[config.mk]
export PLATFORM = asap7
export DESIGN_NAME = led7seg_bus_reader_flat
export DESIGN_NICKNAME = d
export VERILOG_FILES = /design/src/rtl/led7seg_bus_reader_if.sv /design/src/rtl/led7seg_bus_reader.sv /design/src/flat_wrapper.sv
export SDC_FILE = /design/constraint.sdc
export NUM_CORES = 1
export LEC_CHECK = 0
export BUFFER_PORTS_ARGS = -buffer_cell BUFx2_ASAP7_75t_R
export CORE_MARGIN = 1.5
export CORE_UTILIZATION = 57
export CORNER = TC
export CTS_CLUSTER_DIAMETER = 10
export DETAILED_ROUTE_END_ITERATION = 7
export HOLD_SLACK_MARGIN = 12.0
export PLACE_DENSITY = 0.79
export SETUP_SLACK_MARGIN = 30.0
export SLEW_MARGIN = 30
export SYNTH_ARGS = -nofsm -noshare
export SYNTH_HDL_FRONTEND = slang
export SYNTH_SLANG_ARGS = --single-unit
[constraint.sdc]
# times in ps, capacitances in fF
create_clock -name clk -period 450 [get_ports clk]
set_input_delay 0 -clock clk [delete_from_list [all_inputs] [get_ports clk]]
set_output_delay 0 -clock clk [all_outputs]
set_load 3 [all_outputs]
[src/rtl/led7seg_bus_reader_if.sv]
// Change-event stream from the 7-segment bus reader to its consumer.
// The master drives the payload and valid, and the slave drives ready.
interface led7seg_bus_reader_if;
  logic       upd_valid;
  logic       upd_ready;
  logic [2:0] upd_idx;
  logic [3:0] upd_nibble;
  logic       upd_dp;

  modport master (
    output upd_valid,
    output upd_idx,
    output upd_nibble,
    output upd_dp,
    input  upd_ready
  );

  modport slave (
    input  upd_valid,
    input  upd_idx,
    input  upd_nibble,
    input  upd_dp,
    output upd_ready
  );
endinterface

[src/rtl/led7seg_bus_reader.sv]
// Receiving end of a multiplexed 7-segment bus. It synchronises the bus and waits for a stable
// pattern. It then decodes each digit to hex and emits change events. Define
// LED7SEG_READER_ACTIVE_LOW_EN for a common-anode (0 = lit/selected) bus.
module led7seg_bus_reader #(
  parameter int unsigned DIGITS        = 4,
  parameter int unsigned STABLE_CYCLES = 4
) (
  input  logic                   clk,
  input  logic                   rst_n,
  input  logic [7:0]             seg_in,
  input  logic [DIGITS-1:0]      dig_sel,
  output logic [4*DIGITS-1:0]    digits_out,
  output logic [DIGITS-1:0]      dp_out,
  output logic [DIGITS-1:0]      valid_out,
  led7seg_bus_reader_if.master   upd,
  output logic                   err_invalid,
  output logic                   upd_ovf,
  input  logic                   err_clr
);

  localparam int unsigned SW   = DIGITS + 8;
  localparam int unsigned CntW = $clog2(STABLE_CYCLES + 1);

  typedef enum logic [1:0] {StIdle, StSettle, StHeld} state_e;

  logic [SW-1:0]     sync1_q, sync2_q, s, prev_q;
  state_e            state_q;
  logic [CntW-1:0]   cnt_q;
  logic [7:0]        seg_s;
  logic [DIGITS-1:0] sel_s;
  logic              changed, capture, sel_ok, dec_match, dec_blank, new_event, busy;
  logic [3:0]        dec_nib, cur_nib;
  logic              cur_dp, cur_valid;
  logic [2:0]        sel_idx;

`ifdef LED7SEG_READER_ACTIVE_LOW_EN
  // Resetting the flops to all-ones makes the inverted view read as an idle bus.
  localparam logic [SW-1:0] SyncRst = '1;
  assign s = ~sync2_q;
`else
  localparam logic [SW-1:0] SyncRst = '0;
  assign s = sync2_q;
`endif

  always_ff @(posedge clk or negedge rst_n) begin
    if (!rst_n) begin
      sync1_q <= SyncRst;
      sync2_q <= SyncRst;
    end else begin
      sync1_q <= {dig_sel, seg_in};
      sync2_q <= sync1_q;
    end
  end

  assign seg_s     = s[7:0];
  assign sel_s     = s[SW-1:8];
  assign changed   = (s != prev_q);
  assign capture   = (state_q == StSettle) && !changed && (cnt_q == CntW'(STABLE_CYCLES - 1));
  assign sel_ok    = $onehot(sel_s);
  assign dec_blank = (seg_s[7:1] == 7'h00);
  assign busy      = upd.upd_valid && !upd.upd_ready;
  assign new_event = capture && sel_ok && dec_match &&
                     (!cur_valid || (cur_nib != dec_nib) || (cur_dp != seg_s[0]));

  always_comb begin
    dec_match = 1'b1;
    dec_nib   = 4'h0;
    case (seg_s[7:1])
      7'h7E:   dec_nib = 4'h0;
      7'h30:   dec_nib = 4'h1;
      7'h6D:   dec_nib = 4'h2;
      7'h79:   dec_nib = 4'h3;
      7'h33:   dec_nib = 4'h4;
      7'h5B:   dec_nib = 4'h5;
      7'h5F:   dec_nib = 4'h6;
      7'h72:   dec_nib = 4'h7;
      7'h7F:   dec_nib = 4'h8;
      7'h7B:   dec_nib = 4'h9;
      7'h77:   dec_nib = 4'hA;
      7'h1F:   dec_nib = 4'hB;
      7'h0D:   dec_nib = 4'hC;
      7'h3D:   dec_nib = 4'hD;
      7'h4F:   dec_nib = 4'hE;
      7'h47:   dec_nib = 4'hF;
      default: dec_match = 1'b0;
    endcase
    sel_idx   = '0;
    cur_nib   = '0;
    cur_dp    = 1'b0;
    cur_valid = 1'b0;
    for (int i = 0; i < DIGITS; i++) begin
      if (sel_s[i]) begin
        sel_idx   = 3'(i);
        cur_nib   = digits_out[4*i +: 4];
        cur_dp    = dp_out[i];
        cur_valid = valid_out[i];
      end
    end
  end

  always_ff @(posedge clk or negedge rst_n) begin
    if (!rst_n) begin
      state_q        <= StIdle;
      cnt_q          <= '0;
      prev_q         <= '0;
      digits_out     <= '0;
      dp_out         <= '0;
      valid_out      <= '0;
      upd.upd_valid  <= 1'b0;
      upd.upd_idx    <= '0;
      upd.upd_nibble <= '0;
      upd.upd_dp     <= 1'b0;
      err_invalid    <= 1'b0;
      upd_ovf        <= 1'b0;
    end else begin
      prev_q <= s;
      case (state_q)
        StIdle: begin
          if (changed) begin
            state_q <= StSettle;
            cnt_q   <= '0;
          end
        end
        StSettle: begin
          if (changed) begin
            cnt_q <= '0;
          end else if (capture) begin
            state_q <= StHeld;
          end else begin
            cnt_q <= cnt_q + CntW'(1);
          end
        end
        StHeld: begin
          if (changed) begin
            state_q <= StSettle;
            cnt_q   <= '0;
          end
        end
        default: state_q <= StIdle;
      endcase

      // Zero or multi-hot select still closes the window, but it leaves the digits untouched.
      if (capture && sel_ok) begin
        for (int i = 0; i < DIGITS; i++) begin
          if (sel_s[i]) begin
            if (dec_match) begin
              digits_out[4*i +: 4] <= dec_nib;
              dp_out[i]            <= seg_s[0];
              valid_out[i]         <= 1'b1;
            end else begin
              valid_out[i] <= 1'b0;
            end
          end
        end
      end

      if (err_clr) begin
        err_invalid <= 1'b0;
        upd_ovf     <= 1'b0;
      end
      if (capture && sel_ok && !dec_match && !dec_blank) begin
        err_invalid <= 1'b1;
      end

      if (new_event && busy) begin
        upd_ovf <= 1'b1;
      end else if (new_event) begin
        upd.upd_valid  <= 1'b1;
        upd.upd_idx    <= sel_idx;
        upd.upd_nibble <= dec_nib;
        upd.upd_dp     <= seg_s[0];
      end else if (upd.upd_valid && upd.upd_ready) begin
        upd.upd_valid <= 1'b0;
      end
    end
  end

endmodule

[src/flat_wrapper.sv]
// flat-port wrapper written by rule: the top's interface ports become plain ports
module led7seg_bus_reader_flat 
#(
  parameter int unsigned DIGITS        = 4,
  parameter int unsigned STABLE_CYCLES = 4
)
  (clk, rst_n, seg_in, dig_sel, digits_out, dp_out, valid_out, err_invalid, upd_ovf, err_clr, upd_upd_valid, upd_upd_idx, upd_upd_nibble, upd_upd_dp, upd_upd_ready);
  led7seg_bus_reader_if upd_i ();
  input  logic clk;
  input  logic rst_n;
  input  logic [7:0] seg_in;
  input  logic [DIGITS-1:0] dig_sel;
  output logic [4*DIGITS-1:0] digits_out;
  output logic [DIGITS-1:0] dp_out;
  output logic [DIGITS-1:0] valid_out;
  output logic err_invalid;
  output logic upd_ovf;
  input  logic err_clr;
  output wire logic [$bits(upd_i.upd_valid)-1:0] upd_upd_valid;
  output wire logic [$bits(upd_i.upd_idx)-1:0] upd_upd_idx;
  output wire logic [$bits(upd_i.upd_nibble)-1:0] upd_upd_nibble;
  output wire logic [$bits(upd_i.upd_dp)-1:0] upd_upd_dp;
  input wire logic [$bits(upd_i.upd_ready)-1:0] upd_upd_ready;
  assign upd_upd_valid = upd_i.upd_valid;
  assign upd_upd_idx = upd_i.upd_idx;
  assign upd_upd_nibble = upd_i.upd_nibble;
  assign upd_upd_dp = upd_i.upd_dp;
  assign upd_i.upd_ready = upd_upd_ready;
  led7seg_bus_reader #(.DIGITS(DIGITS), .STABLE_CYCLES(STABLE_CYCLES)) u_core (.clk(clk), .rst_n(rst_n), .seg_in(seg_in), .dig_sel(dig_sel), .digits_out(digits_out), .dp_out(dp_out), .valid_out(valid_out), .upd(upd_i), .err_invalid(err_invalid), .upd_ovf(upd_ovf), .err_clr(err_clr));
endmodule
==> reports/qor.yml, run 1 <==
floorplan:
  die_w_um: 13.32
  fp.dieH_um: 13.32
  initial_core_util: 0.5927
  floorplan.core_area_um2: 102.5
  boundaryPins: 51
  die_area_um2: 177.5
  row_count: 37
cts:
  clk_transition_reported_paths_ps: 50
  cts-htree-levels: 3
  cts_buffers: 9
  cts_buffer_depth: 2
  worst_skew_pair.late_latency_ps: 72
  tritoncts: "built"
  tritoncts_num_sinks: 75
  cts.repair.resized: 0
  cts_root_buffer: "BUFx2"
routing:
  detail_route.drc_violations: 0
  number_of_routed_nets_with_antenna_violations: 0
  avgRoutedWirePerCell_um: 1.839
  dr.first_iter.drc_count: 106
  route.vias.total: 4499
  drt_pre_antenna_iters: 4
  via_per_inst: 6.464
  drt-total-wl_mm: 1.280
worst_hold_path:
  hold_path_class: "in2async"
setup_path:
  critical_path.max_fanout: 13
  crit_type: "reg2reg"
  path_depth: 8
  critical_path.slowest_cell: "DFFASRHQNx1"
  reg2reg_from: "u_core.s[6]$_DFF_PN0_"
  worst-r2r-setup-slack_ps: 38
  reg2regPathDepth: 8
  startpoint_type_of_the_worst_setup_path: "register"
  worst-path-buf-inv: 1
  critPathCaptureType: "register"
  critPathTopFamily: "simple AND/OR/NAND/NOR gates"
  critical_path_arrival_ps: 467
  worst-endpoint-required_ps: 505
  critical-path-max-stage-delay_ps: 110
  r2r_end: "u_core.upd.upd_idx[0]$_DFFE_PN0P_"
  crit_path_cell_trace: "OR5x1 -> OR3x2 -> NAND3x2 -> OR4x1 -> BUFx3 -> AO31x2 -> OA31x2 -> OA21x2"
timing:
  grt_setup_unrepaired: "yes"
  tightest_slew_margin_relative_to_the_limit: 0.4082
  achievable-frequency_ghz: 2.428
  slew_at_the_pin_closest_to_its_max_slew_limit_ps: 189.4
  smallest_hold_slack_ps: 15.94
  setup_viol_count_final: 0
  period_minus_slack_ps: 411.9
  final.setup.tns_ps: 0
  min_period_over_period: 0.9154
  timing.final.max_slew_violations: 0
  finalHoldViolations: 0
  final.setup_skew_ps: 9.636
global_routing:
  grt_pass1_vias: 4197
  grt.total_usage: 0.09046
  wire_length_of_the_first_global_routing_pass_mm: 2.095
  grt_max_degree: 42
  grt-ovfl-total: 0
synth:
  synth_area_leaders: "DFFASRHQNx1 (47%), INVx1 (5.0%), OA21x2 (4.7%)"
  synth_warnings: 1
  synthesis.area_per_instance_um2: 0.1508
  post_synth_most_frequent_cells: "DFFASRHQNx1 (75), INVx1 (69), NOR2x1 (30)"
  synthCells: 403
  yosys_most_used_dff: "DFFASRHQNx1"
  yosys.cell_types.count: 41
  synth_sequential_area_ratio: 0.4680
  post-synth-top-area-cell: "DFFASRHQNx1"
  ys_ff_latch: 75
  async_flop_share: 1.000
  yosysMostFrequentCell: "DFFASRHQNx1"
  synth_area_um2: 60.76
  synthDominantCellAreaShare: 0.4680
outcome:
  status: "finished, final reports clean"
job:
  cap_viol_max_count: 0
layout:
  num-nets-final: 633
  layoutNonFillerInstCount: 696
  area_delta_synth_final_pct: 27.60
  insertedDiodeCount: 0
  filler_cell_count: 502
  final_layout_size_suffix_gt1_frac: 0.4116
pwr:
  vdd_ir_drop_max_mv: 1.820
  p_total_w: 0.0003149
  p_per_area_nw_per_um2: 4062
  static-leakage-power_nw: 58.71
placement:
  place_hpwl_um: 849.2
  placement.io_buffers: 49
  placedCellCount: 585
  gp_routability_congestion: 0.5657
-- how the worst max path moves through the flow --
stage          slack [ps]                                    to             startpoint
2_1_floorplan          95  u_core.upd.upd_nibble[1]$_DFFE_PN0P_  u_core.s[1]$_DFF_PN0_
3_3_place_gp           47     u_core.upd.upd_idx[1]$_DFFE_PN0P_  u_core.s[5]$_DFF_PN0_
3_5_place_dp           41     u_core.upd.upd_idx[1]$_DFFE_PN0P_  u_core.s[5]$_DFF_PN0_
4_1_cts                33     u_core.upd.upd_idx[1]$_DFFE_PN0P_  u_core.s[5]$_DFF_PN0_
5_1_grt                31     u_core.upd.upd_idx[1]$_DFFE_PN0P_  u_core.s[6]$_DFF_PN0_
6_report               38     u_core.upd.upd_idx[0]$_DFFE_PN0P_  u_core.s[6]$_DFF_PN0_
-- metal layers --
| metal | global-route usage | routed length (µm) |
|---|---|---|
| M2 | 0.2028 | 448 |
| M4 | 0.02884 | 131 |
| M7 | 0 | 0 |
| M3 | 0.1890 | 672 |
| M5 | 0.02005 | 27 |
| M6 | 0 | 0 |
-- cell type report --
class,instances,area (µm²),area share
Clock inverter,7,1.677,0.02163
Clock buffer,9,0.6561,0.008463
Timing Repair Buffer,154,11.77,0.1518
Sequential cell,75,28.43,0.3667
Tap cell,74,2.158,0.02784
Multi-Input combinational cell,228,26.26,0.3387
Tie cell,76,3.324,0.04288
Inverter,73,3.251,0.04194
-- repair_timing --
| action | CTS | global route |
|---|---|---|
| endpoints found under the hold margin | 63 | 0 |
| hold buffers | 88 | 0 |
| endpoints found under the setup margin | 0 | 23 |
| setup buffers | 0 | 7 |
-- cells by family (layout without fill, tap and decap cells) --
family	after synthesis	in the layout	synth area share
AND/OR/NAND/NOR	121	121	0.1896
AO/OA/AOI/OAI	90	90	0.1977
flip-flops	75	75	0.4680
buffers and inverters	98	243	0.09839
XOR/XNOR	17	17	0.04488
other	2	76	0.001440
-- state kept, by name, indices dropped and copies added, names as in the netlist --
| name | cells |
|---|---|
| u_core.cnt_q | 3 |
| u_core.digits_out | 16 |
| u_core.dp_out | 4 |
| u_core.err_invalid | 1 |
| u_core.prev_q | 12 |
| u_core.s | 12 |
| u_core.state_q | 2 |
| u_core.sync1_q | 12 |
| u_core.upd.upd_dp | 1 |
| u_core.upd.upd_idx | 2 |
| u_core.upd.upd_nibble | 4 |
| u_core.upd.upd_valid | 1 |
| u_core.upd_ovf | 1 |
| u_core.valid_out | 4 |
-- placed cells by master (no fill, tap or decap), types with 3 or more instances in the layout --
cell	instances
OR2x2	6
OA31x2	8
AOI21x1	4
AO221x1	6
XOR2x2	15
AO21x1	19
OR4x1	8
OAI21x1	6
BUFx3	12
NOR3x1	4
AO31x2	6
AO211x2	3
AND4x1	4
INVx1	69
BUFx6f	5
BUFx2	146
NAND2x1	23
CKINVDCx6p67	3
TIEHIx1	75
AOI221x1	3
OR5x1	3
INVx2	4
AND2x2	7
NOR2x1	30
AND3x1	14
OR3x1	15
OA21x2	28
DFFASRHQNx1	75
-- where the power goes --
| group | total, W | leakage, nW | switching [W] | internal, W |
|---|---|---|---|---|
| Combinational | 0.0000537 | 44.9 | 0.0000286 | 0.0000251 |
| Clock | 0.000121 | 1.67 | 0.0000887 | 0.0000326 |
| Sequential | 0.000140 | 12.1 | 0.00000484 | 0.000135 |
-- worst reg2reg max path, delay by kind of cell (launching register included) --
family	cells	stage delay, ps
flops	1	110
simple gates	4	171
compound gates	3	75
buf+inv	1	39
-- metrics by stage --
step / utilization / cell area [µm²] / setup WS [ps]
floorplan: - / 63.99 / 94.59
global placement: 0.6622 / 67.87 / 46.90
detailed placement: 0.6622 / 67.87 / 40.73
CTS: 0.7475 / 76.62 / 33.22
global route: 0.7563 / 77.52 / 30.92
finish: 0.7563 / 77.52 / 38.07
No activity file was read; power rests on OpenSTA's default activity.
==> inputs of run 2 (changes only) <==
ABC_AREA = 1   (was unset)
MAX_ROUTING_LAYER = M5   (was unset)
==> reports/qor.yml, run 2 <==
synth:
  synthDominantCellAreaShare: 0.4633  # was 0.4680
  yosysMostFrequentCell: "DFFASRHQNx1"  # unchanged
  post_synth_most_frequent_cells: "DFFASRHQNx1 (75), INVx1 (73), NOR2x1 (70)"  # was DFFASRHQNx1 (75), INVx1 (69), NOR2x1 (30)
  synth_warnings: 1  # unchanged
  synth_sequential_area_ratio: 0.4633  # was 0.4680
  synthesis.area_per_instance_um2: 0.1421  # was 0.1508 µm²
  synth_area_leaders: "DFFASRHQNx1 (46%), NOR2x1 (10%), NAND2x1 (6.4%)"  # was DFFASRHQNx1 (47%), INVx1 (5.0%), OA21x2 (4.7%)
  async_flop_share: 1.000  # unchanged
  ys_ff_latch: 75  # unchanged
  yosys.cell_types.count: 30  # was 41
  yosys_most_used_dff: "DFFASRHQNx1"  # unchanged
  synth_area_um2: 61.37  # was 60.76 µm²
  synthCells: 432  # was 403
  post-synth-top-area-cell: "DFFASRHQNx1"  # unchanged
setup_path:
  crit_type: "reg2reg"  # unchanged
  reg2reg_from: "u_core.s[6]$_DFF_PN0_"  # unchanged
  critical_path.max_fanout: 7  # was 13
  startpoint_type_of_the_worst_setup_path: "register"  # unchanged
  reg2regPathDepth: 12  # was 8
  r2r_end: "u_core.upd.upd_idx[1]$_DFFE_PN0P_"  # was u_core.upd.upd_idx[0]$_DFFE_PN0P_
  critical_path_arrival_ps: 468  # was 467 ps
  worst-r2r-setup-slack_ps: 30  # was 38 ps
  critPathCaptureType: "register"  # unchanged
  worst-endpoint-required_ps: 498  # was 505 ps
cts:
  clk_transition_reported_paths_ps: 42  # was 50 ps
  worst_skew_pair.late_latency_ps: 68  # was 72 ps
  cts_buffer_depth: 2  # unchanged
  tritoncts_num_sinks: 75  # unchanged
  cts_root_buffer: "BUFx2"  # unchanged
  cts_buffers: 9  # unchanged
  cts-htree-levels: 3  # unchanged
  tritoncts: "built"  # unchanged
layout:
  registers.top_by_ff_count: "u_core.digits_out"  # unchanged
  layout_commonest_cell: "BUFx2"  # unchanged
  final_layout_size_suffix_gt1_frac: 0.3529  # was 0.4116
  max_ffs_per_register: 16  # unchanged
  layout.cells.most_common_list: "BUFx2 (146), DFFASRHQNx1 (75), TIEHIx1 (75), INVx1 (72), NOR2x1 (67)"  # was BUFx2 (146), DFFASRHQNx1 (75), TIEHIx1 (75), INVx1 (69), NOR2x1 (30)
  area_delta_synth_final_pct: 28.72  # was 27.60%
  insertedDiodeCount: 0  # unchanged
  num-nets-final: 677  # was 633
  filler_cell_count: 488  # was 502
routing:
  drt-total-wl_mm: 1.318  # was 1.280 mm
  drt_pre_antenna_iters: 4  # unchanged
  via_per_inst: 6.058  # was 6.464
  dr.first_iter.drc_count: 56  # was 106
  number_of_routed_nets_with_antenna_violations: 0  # unchanged
  avgRoutedWirePerCell_um: 1.781  # was 1.839 µm
  route.vias.total: 4483  # was 4499
  detail_route.drc_violations: 0  # unchanged
timing:
  timing.final.max_slew_violations: 0  # unchanged
  min_period_over_period: 0.9334  # was 0.9154
  period_minus_slack_ps: 420.0  # was 411.9 ps
  finalHoldViolations: 0  # unchanged
  setup_viol_count_final: 0  # unchanged
  grt_setup_unrepaired: "yes"  # unchanged
  slew_at_the_pin_closest_to_its_max_slew_limit_ps: 197.1  # was 189.4 ps
  achievable-frequency_ghz: 2.381  # was 2.428 GHz
  final.setup.tns_ps: 0  # unchanged
  tightest_slew_margin_relative_to_the_limit: 0.3839  # was 0.4082
  worst_slack_ps: 29.98  # was 38.07 ps
  final.setup_skew_ps: 7.587  # was 9.636 ps
global_routing:
  wire_length_of_the_first_global_routing_pass_mm: 2.057  # was 2.095 mm
  grt_max_degree: 45  # was 42
  globalRoutem3Util: 0.1899  # was 0.1890
  global_route.usage.m4: 0.03179  # was 0.02884
  gr-max-usage-layer: "M2"  # unchanged
  grt-ovfl-total: 0  # unchanged
  grt.total_usage: 0.1169  # was 0.09046
  grt_use_m2: 0.1919  # was 0.2028
  grt_pass1_vias: 4199  # was 4197
floorplan:
  fp.dieH_um: 13.38  # was 13.32 µm
  row_count: 37  # unchanged
  floorplan.core_area_um2: 103.0  # was 102.5 µm²
  boundaryPins: 51  # unchanged
  initial_core_util: 0.5956  # was 0.5927
  die_w_um: 13.38  # was 13.32 µm
  die_area_um2: 178.9  # was 177.5 µm²
worst_hold_path:
  hold_path_class: "in2reg"  # was in2async
  worst_hold_startpoint: "err_clr"
  hold_end: "u_core.upd_ovf$_DFFE_PN0P_"
  hold_depth: 7
placement:
  gp_routability_congestion: 0.6087  # was 0.5657
  place_hpwl_um: 849.1  # was 849.2 µm
  dp_slack_ps: 38.69  # was 40.73 ps
  placement.io_buffers: 49  # unchanged
pwr:
  p_per_area_nw_per_um2: 3927  # was 4062 nW/µm²
  vdd_ir_drop_max_mv: 1.647  # was 1.820 mV
  p_total_w: 0.0003102  # was 0.0003149 W
  static-leakage-power_nw: 57.81  # was 58.71 nW
outcome:
  status: "finished, final reports clean"  # unchanged
job:
  cap_viol_max_count: 0  # unchanged
[run 2: area by class of cell]
cell class	count	area (µm²)	share of cell area
Timing Repair Buffer	157	11.93	0.1510
Clock inverter	5	0.4374	0.005537
Tap cell	74	2.158	0.02732
Inverter	84	3.922	0.04965
Tie cell	76	3.324	0.04208
Multi-Input combinational cell	258	27.86	0.3527
Clock buffer	11	0.9331	0.01181
Sequential cell	75	28.43	0.3599
[run 2: metrics by stage]
stage,hold slack (ps),instances,utilization,cell area [µm²]
final,18.54,740,0.7667,78.99
after global routing,15.95,740,0.7667,78.99
after CTS,13.19,723,0.7487,77.14
after detailed placement,5.505,622,0.6753,69.58
after global placement,5.436,622,0.6753,69.58
after floorplan,-21.16,506,-,64.60
[run 2: cells by family after synthesis]
kind of cell,Yosys count,synth area share
and+or+nand+nor,165,0.2716
buffers and inverters,98,0.08601
DFF,75,0.4633
AOI/OAI and AO/OA,72,0.1254
xor gates and xnor gates,20,0.05227
other,2,0.001426
[run 2: how the worst max path moves through the flow]
stage | slack (ps) | depth (start not counted) | end | from
global placement | 46 | 13 | u_core.digits_out[7]$_DFFE_PN0P_ | u_core.s[6]$_DFF_PN0_
finish | 30 | 12 | u_core.upd.upd_idx[1]$_DFFE_PN0P_ | u_core.s[6]$_DFF_PN0_
global route | 19 | 12 | u_core.upd.upd_idx[0]$_DFFE_PN0P_ | u_core.s[6]$_DFF_PN0_
detailed placement | 39 | 13 | u_core.upd.upd_nibble[3]$_DFFE_PN0P_ | u_core.s[6]$_DFF_PN0_
CTS | 31 | 13 | u_core.digits_out[0]$_DFFE_PN0P_ | u_core.s[6]$_DFF_PN0_
floorplan | 75 | 13 | u_core.upd.upd_dp$_DFFE_PN0P_ | u_core.s[1]$_DFF_PN0_
[run 2: routing by layer]
metal,routed length [µm],up-vias
M7,0,-
M6,0,0
M5,42,0
M4,141,44
M3,683,296
M2,451,2448
M1,-,1695
[run 2: critical path, stage by stage, from the launching register on]
cell and delay (ps):
DFFASRHQNx1 103, BUFx3 36, XOR2x2 34, NOR2x1 14, NAND3x1 17, NOR2x1 19, NAND2x1 22, NOR3x1 26
NAND2x2 40, INVx2 22, OAI21x1 25, OAI21x1 19, NAND2x1 17
[run 2: report_power, final]
part	switching, W	internal (W)
Sequential	0.00000564	0.000133
Clock	0.0000745	0.0000370
Combinational	0.0000327	0.0000268
Total	0.000113	0.000197
[run 2: repair_timing]
action	CTS	global route
hold endpoints to repair	65	9
hold buffers	85	2
setup buffers	0	14
setup endpoints to repair	0	27
gates resized for setup	0	4
==> inputs of run 3 (changes only) <==
CORE_ASPECT_RATIO = 2   (was unset)
CORE_UTILIZATION = 35   (was 57)
PLACE_DENSITY = unset   (was 0.79)
==> reports/qor.yml, run 3 (same netlist as run 2, synthesis figures left out) <==
cts:
  cts_buffers: 9  # unchanged
  clk_transition_reported_paths_ps: 22  # was 42 ps
  cts_buffer_depth: 2  # unchanged
  tritoncts: "built"  # unchanged
  tritoncts_num_sinks: 75  # unchanged
  cts_root_buffer: "BUFx4"  # was BUFx2
  worst_skew_pair.late_latency_ps: 64  # was 68 ps
  cts-htree-levels: 3  # unchanged
layout:
  area.sequential_um2: 28.43  # unchanged
  num-nets-final: 659  # was 677
  layout.cells.most_common_list: "BUFx2 (122), DFFASRHQNx1 (75), TIEHIx1 (75), INVx1 (73), NOR2x1 (70)"  # was BUFx2 (146), DFFASRHQNx1 (75), TIEHIx1 (75), INVx1 (72), NOR2x1 (67)
  max_ffs_per_register: 16  # unchanged
  layout_commonest_cell: "BUFx2"  # unchanged
  filler_cell_count: 887  # was 488
  final_layout_size_suffix_gt1_frac: 0.3292  # was 0.3529
  insertedDiodeCount: 0  # unchanged
  area_delta_synth_final_pct: 30.29  # was 28.72%
  registers.top_by_ff_count: "u_core.digits_out"  # unchanged
  multi_input_comb_area_um2: 27.57  # was 27.86 µm²
  layout.core_utilization: 0.4662  # was 0.7667
global_routing:
  grt.total_usage: 0.08165  # was 0.1169
  grt_pass1_vias: 4176  # was 4199
  grt-ovfl-total: 0  # unchanged
  grt_max_degree: 44  # was 45
  wire_length_of_the_first_global_routing_pass_mm: 2.108  # was 2.057 mm
pwr:
  vdd_ir_drop_max_mv: 1.256  # was 1.647 mV
  p_per_area_nw_per_um2: 4271  # was 3927 nW/µm²
  static-leakage-power_nw: 56.64  # was 57.81 nW
floorplan:
  initial_core_util: 0.3578  # was 0.5956
  floorplan.core_area_um2: 171.5  # was 103.0 µm²
  die_area_um2: 268.6  # was 178.9 µm²
  die_w_um: 12.36  # was 13.38 µm
  fp.dieH_um: 21.73  # was 13.38 µm
  row_count: 68  # was 37
  boundaryPins: 51  # unchanged
routing:
  drt-total-wl_mm: 1.318  # unchanged
  m4RoutedLength_um: 54  # was 141 µm
  dr_wl_m3_um: 813  # was 683 µm
  via_per_inst: 5.402  # was 6.058
  m2_length_um: 405  # was 451 µm
  number_of_routed_nets_with_antenna_violations: 0  # unchanged
  detail_route.drc_violations: 0  # unchanged
  route.vias.total: 4230  # was 4483
  dr.first_iter.drc_count: 73  # was 56
  drt_pre_antenna_iters: 2  # was 4
  avgRoutedWirePerCell_um: 1.683  # was 1.781 µm
timing:
  worst_slack_ps: 46.48  # was 29.98 ps
  achievable-frequency_ghz: 2.478  # was 2.381 GHz
  finalHoldViolations: 0  # unchanged
  slew_at_the_pin_closest_to_its_max_slew_limit_ps: 150.4  # was 197.1 ps
  timing.final.max_slew_violations: 0  # unchanged
  final.setup.tns_ps: 0  # unchanged
  grt_setup_unrepaired: "yes"  # unchanged
  setup_viol_count_final: 0  # unchanged
  final.setup_skew_ps: 4.129  # was 7.587 ps
  tightest_slew_margin_relative_to_the_limit: 0.5300  # was 0.3839
  min_period_over_period: 0.8967  # was 0.9334
  period_minus_slack_ps: 403.5  # was 420.0 ps
  smallest_hold_slack_ps: 17.54  # was 18.54 ps
placement:
  dp_slack_ps: 32.40  # was 38.69 ps
  place_hpwl_mm: 1.012  # was 849.1 µm
  gp_routability_congestion: 0.6411  # was 0.6087
  placement.io_buffers: 49  # unchanged
setup_path:
  crit_path_frequent_cell: "NAND2x2"
  critical-path-max-stage-delay_ps: 86  # was 103 ps
  critical_path.max_fanout: 11  # was 7
  critical_path.slowest_cell: "DFFASRHQNx1"  # unchanged
  critPathCaptureType: "register"  # unchanged
  critical_path_arrival_ps: 449  # was 468 ps
  crit_type: "reg2reg"  # unchanged
  critPathTopFamily: "simple AND/OR/NAND/NOR gates"  # unchanged
  crit_path_cell_trace: "NOR2x2 -> NAND2x2 -> INVx3 -> NAND2x1 -> NAND2x1 -> NOR2x1 -> NAND2x2 -> INVx2 -> NAND2x2 -> NAND2x2 -> NOR2x1 -> NOR2x1 -> AO21x1"  # was BUFx3 -> XOR2x2 -> NOR2x1 -> NAND3x1 -> NOR2x1 -> NAND2x1 -> NOR3x1 -> NAND2x2 -> INVx2 -> OAI21x1 -> OAI21x1 -> NAND2x1
  worst-path-buf-inv: 2  # unchanged
  startpoint_type_of_the_worst_setup_path: "register"  # unchanged
  worst-endpoint-required_ps: 496  # was 498 ps
outcome:
  status: "finished, final reports clean"  # unchanged
worst_hold_path:
  hold_path_class: "in2async"  # was in2reg
job:
  cap_viol_max_count: 0  # unchanged
==> run 3: cell types whose count changed in the layout (fill, tap and decap cells not counted) <==
cell / before / now
NOR2x2: 8 / 5
INVx3: 6 / 5
INVx5: 1 / 0
INVx4: 3 / 0
BUFx3: 18 / 13
INVx1: 72 / 73
BUFx10: 1 / 2
BUFx2: 146 / 122
BUFx6f: 3 / 6
BUFx4: 0 / 9
NOR2x1: 67 / 70
BUFx8: 0 / 3
INVx2: 7 / 6
OAI21x1: 21 / 20
==> run 3: worst paths after layout <==
check	start	end	slack, ps	cells past startpoint
min	rst_n	u_core.upd.upd_idx[0]$_DFFE_PN0P_	18	6
max reg2reg	u_core.s[5]$_DFF_PN0_	u_core.digits_out[4]$_DFFE_PN0P_	46	13
max in group asynchronous	rst_n	u_core.cnt_q[0]$_DFFE_PN0P_	389	5
min in group clk	seg_in[2]	u_core.sync1_q[2]$_DFF_PN0_	19	6
min reg2reg	u_core.sync1_q[6]$_DFF_PN0_	u_core.s[6]$_DFF_PN0_	43	1
max	u_core.s[5]$_DFF_PN0_	u_core.digits_out[4]$_DFFE_PN0P_	46	13
==> run 3: routing by layer <==
layer | global-route usage | vias up | share of wire
M1 | - | 1656 | -
M2 | 0.1066 | 2379 | 0.31
M3 | 0.1553 | 146 | 0.62
M4 | 0.01362 | 49 | 0.041
M5 | 0.02310 | 0 | 0.035
M6 | - | 0 | 0
M7 | - | - | 0
==> run 3: layout make-up <==
type,instances,area share
tap,136,0.04960
sequential,75,0.3556
timing repair buffer,140,0.1355
clock buffer,15,0.02407
multi-input combinational,257,0.3448
tie,76,0.04158
inverter,84,0.04887
==> run 3: worst min-delay path, delay by kind of cell <==
family | cells | cell delay (ps)
buf+inv | 6 | 114
==> run 3: power by group <==
part | switching [W] | internal (W) | total (W)
registers | 0.00000397 | 0.000134 | 0.000138
clock network | 0.0000654 | 0.0000787 | 0.000144
logic | 0.0000331 | 0.0000260 | 0.0000592
total | 0.000102 | 0.000239 | 0.000342
==> run 3: stage by stage <==
stage / power (W) / area (µm²) / instances
4_1_cts: 0.0003401 / 78.44 / 769
2_1_floorplan: 0.0001783 / 64.60 / 506
3_3_place_gp: 0.0001872 / 71.27 / 682
5_1_grt: 0.0003535 / 79.96 / 783
6_report: 0.0003415 / 79.96 / 783
3_5_place_dp: 0.0001875 / 71.27 / 682
==> run 3: timing repair <==
item | 4_1_cts | 5_1_grt
endpoints found under the setup margin | 0 | 27
hold buffers | 72 | 0
setup buffers | 0 | 14
resized for setup | 0 | 0
endpoints found under the hold margin | 53 | 0
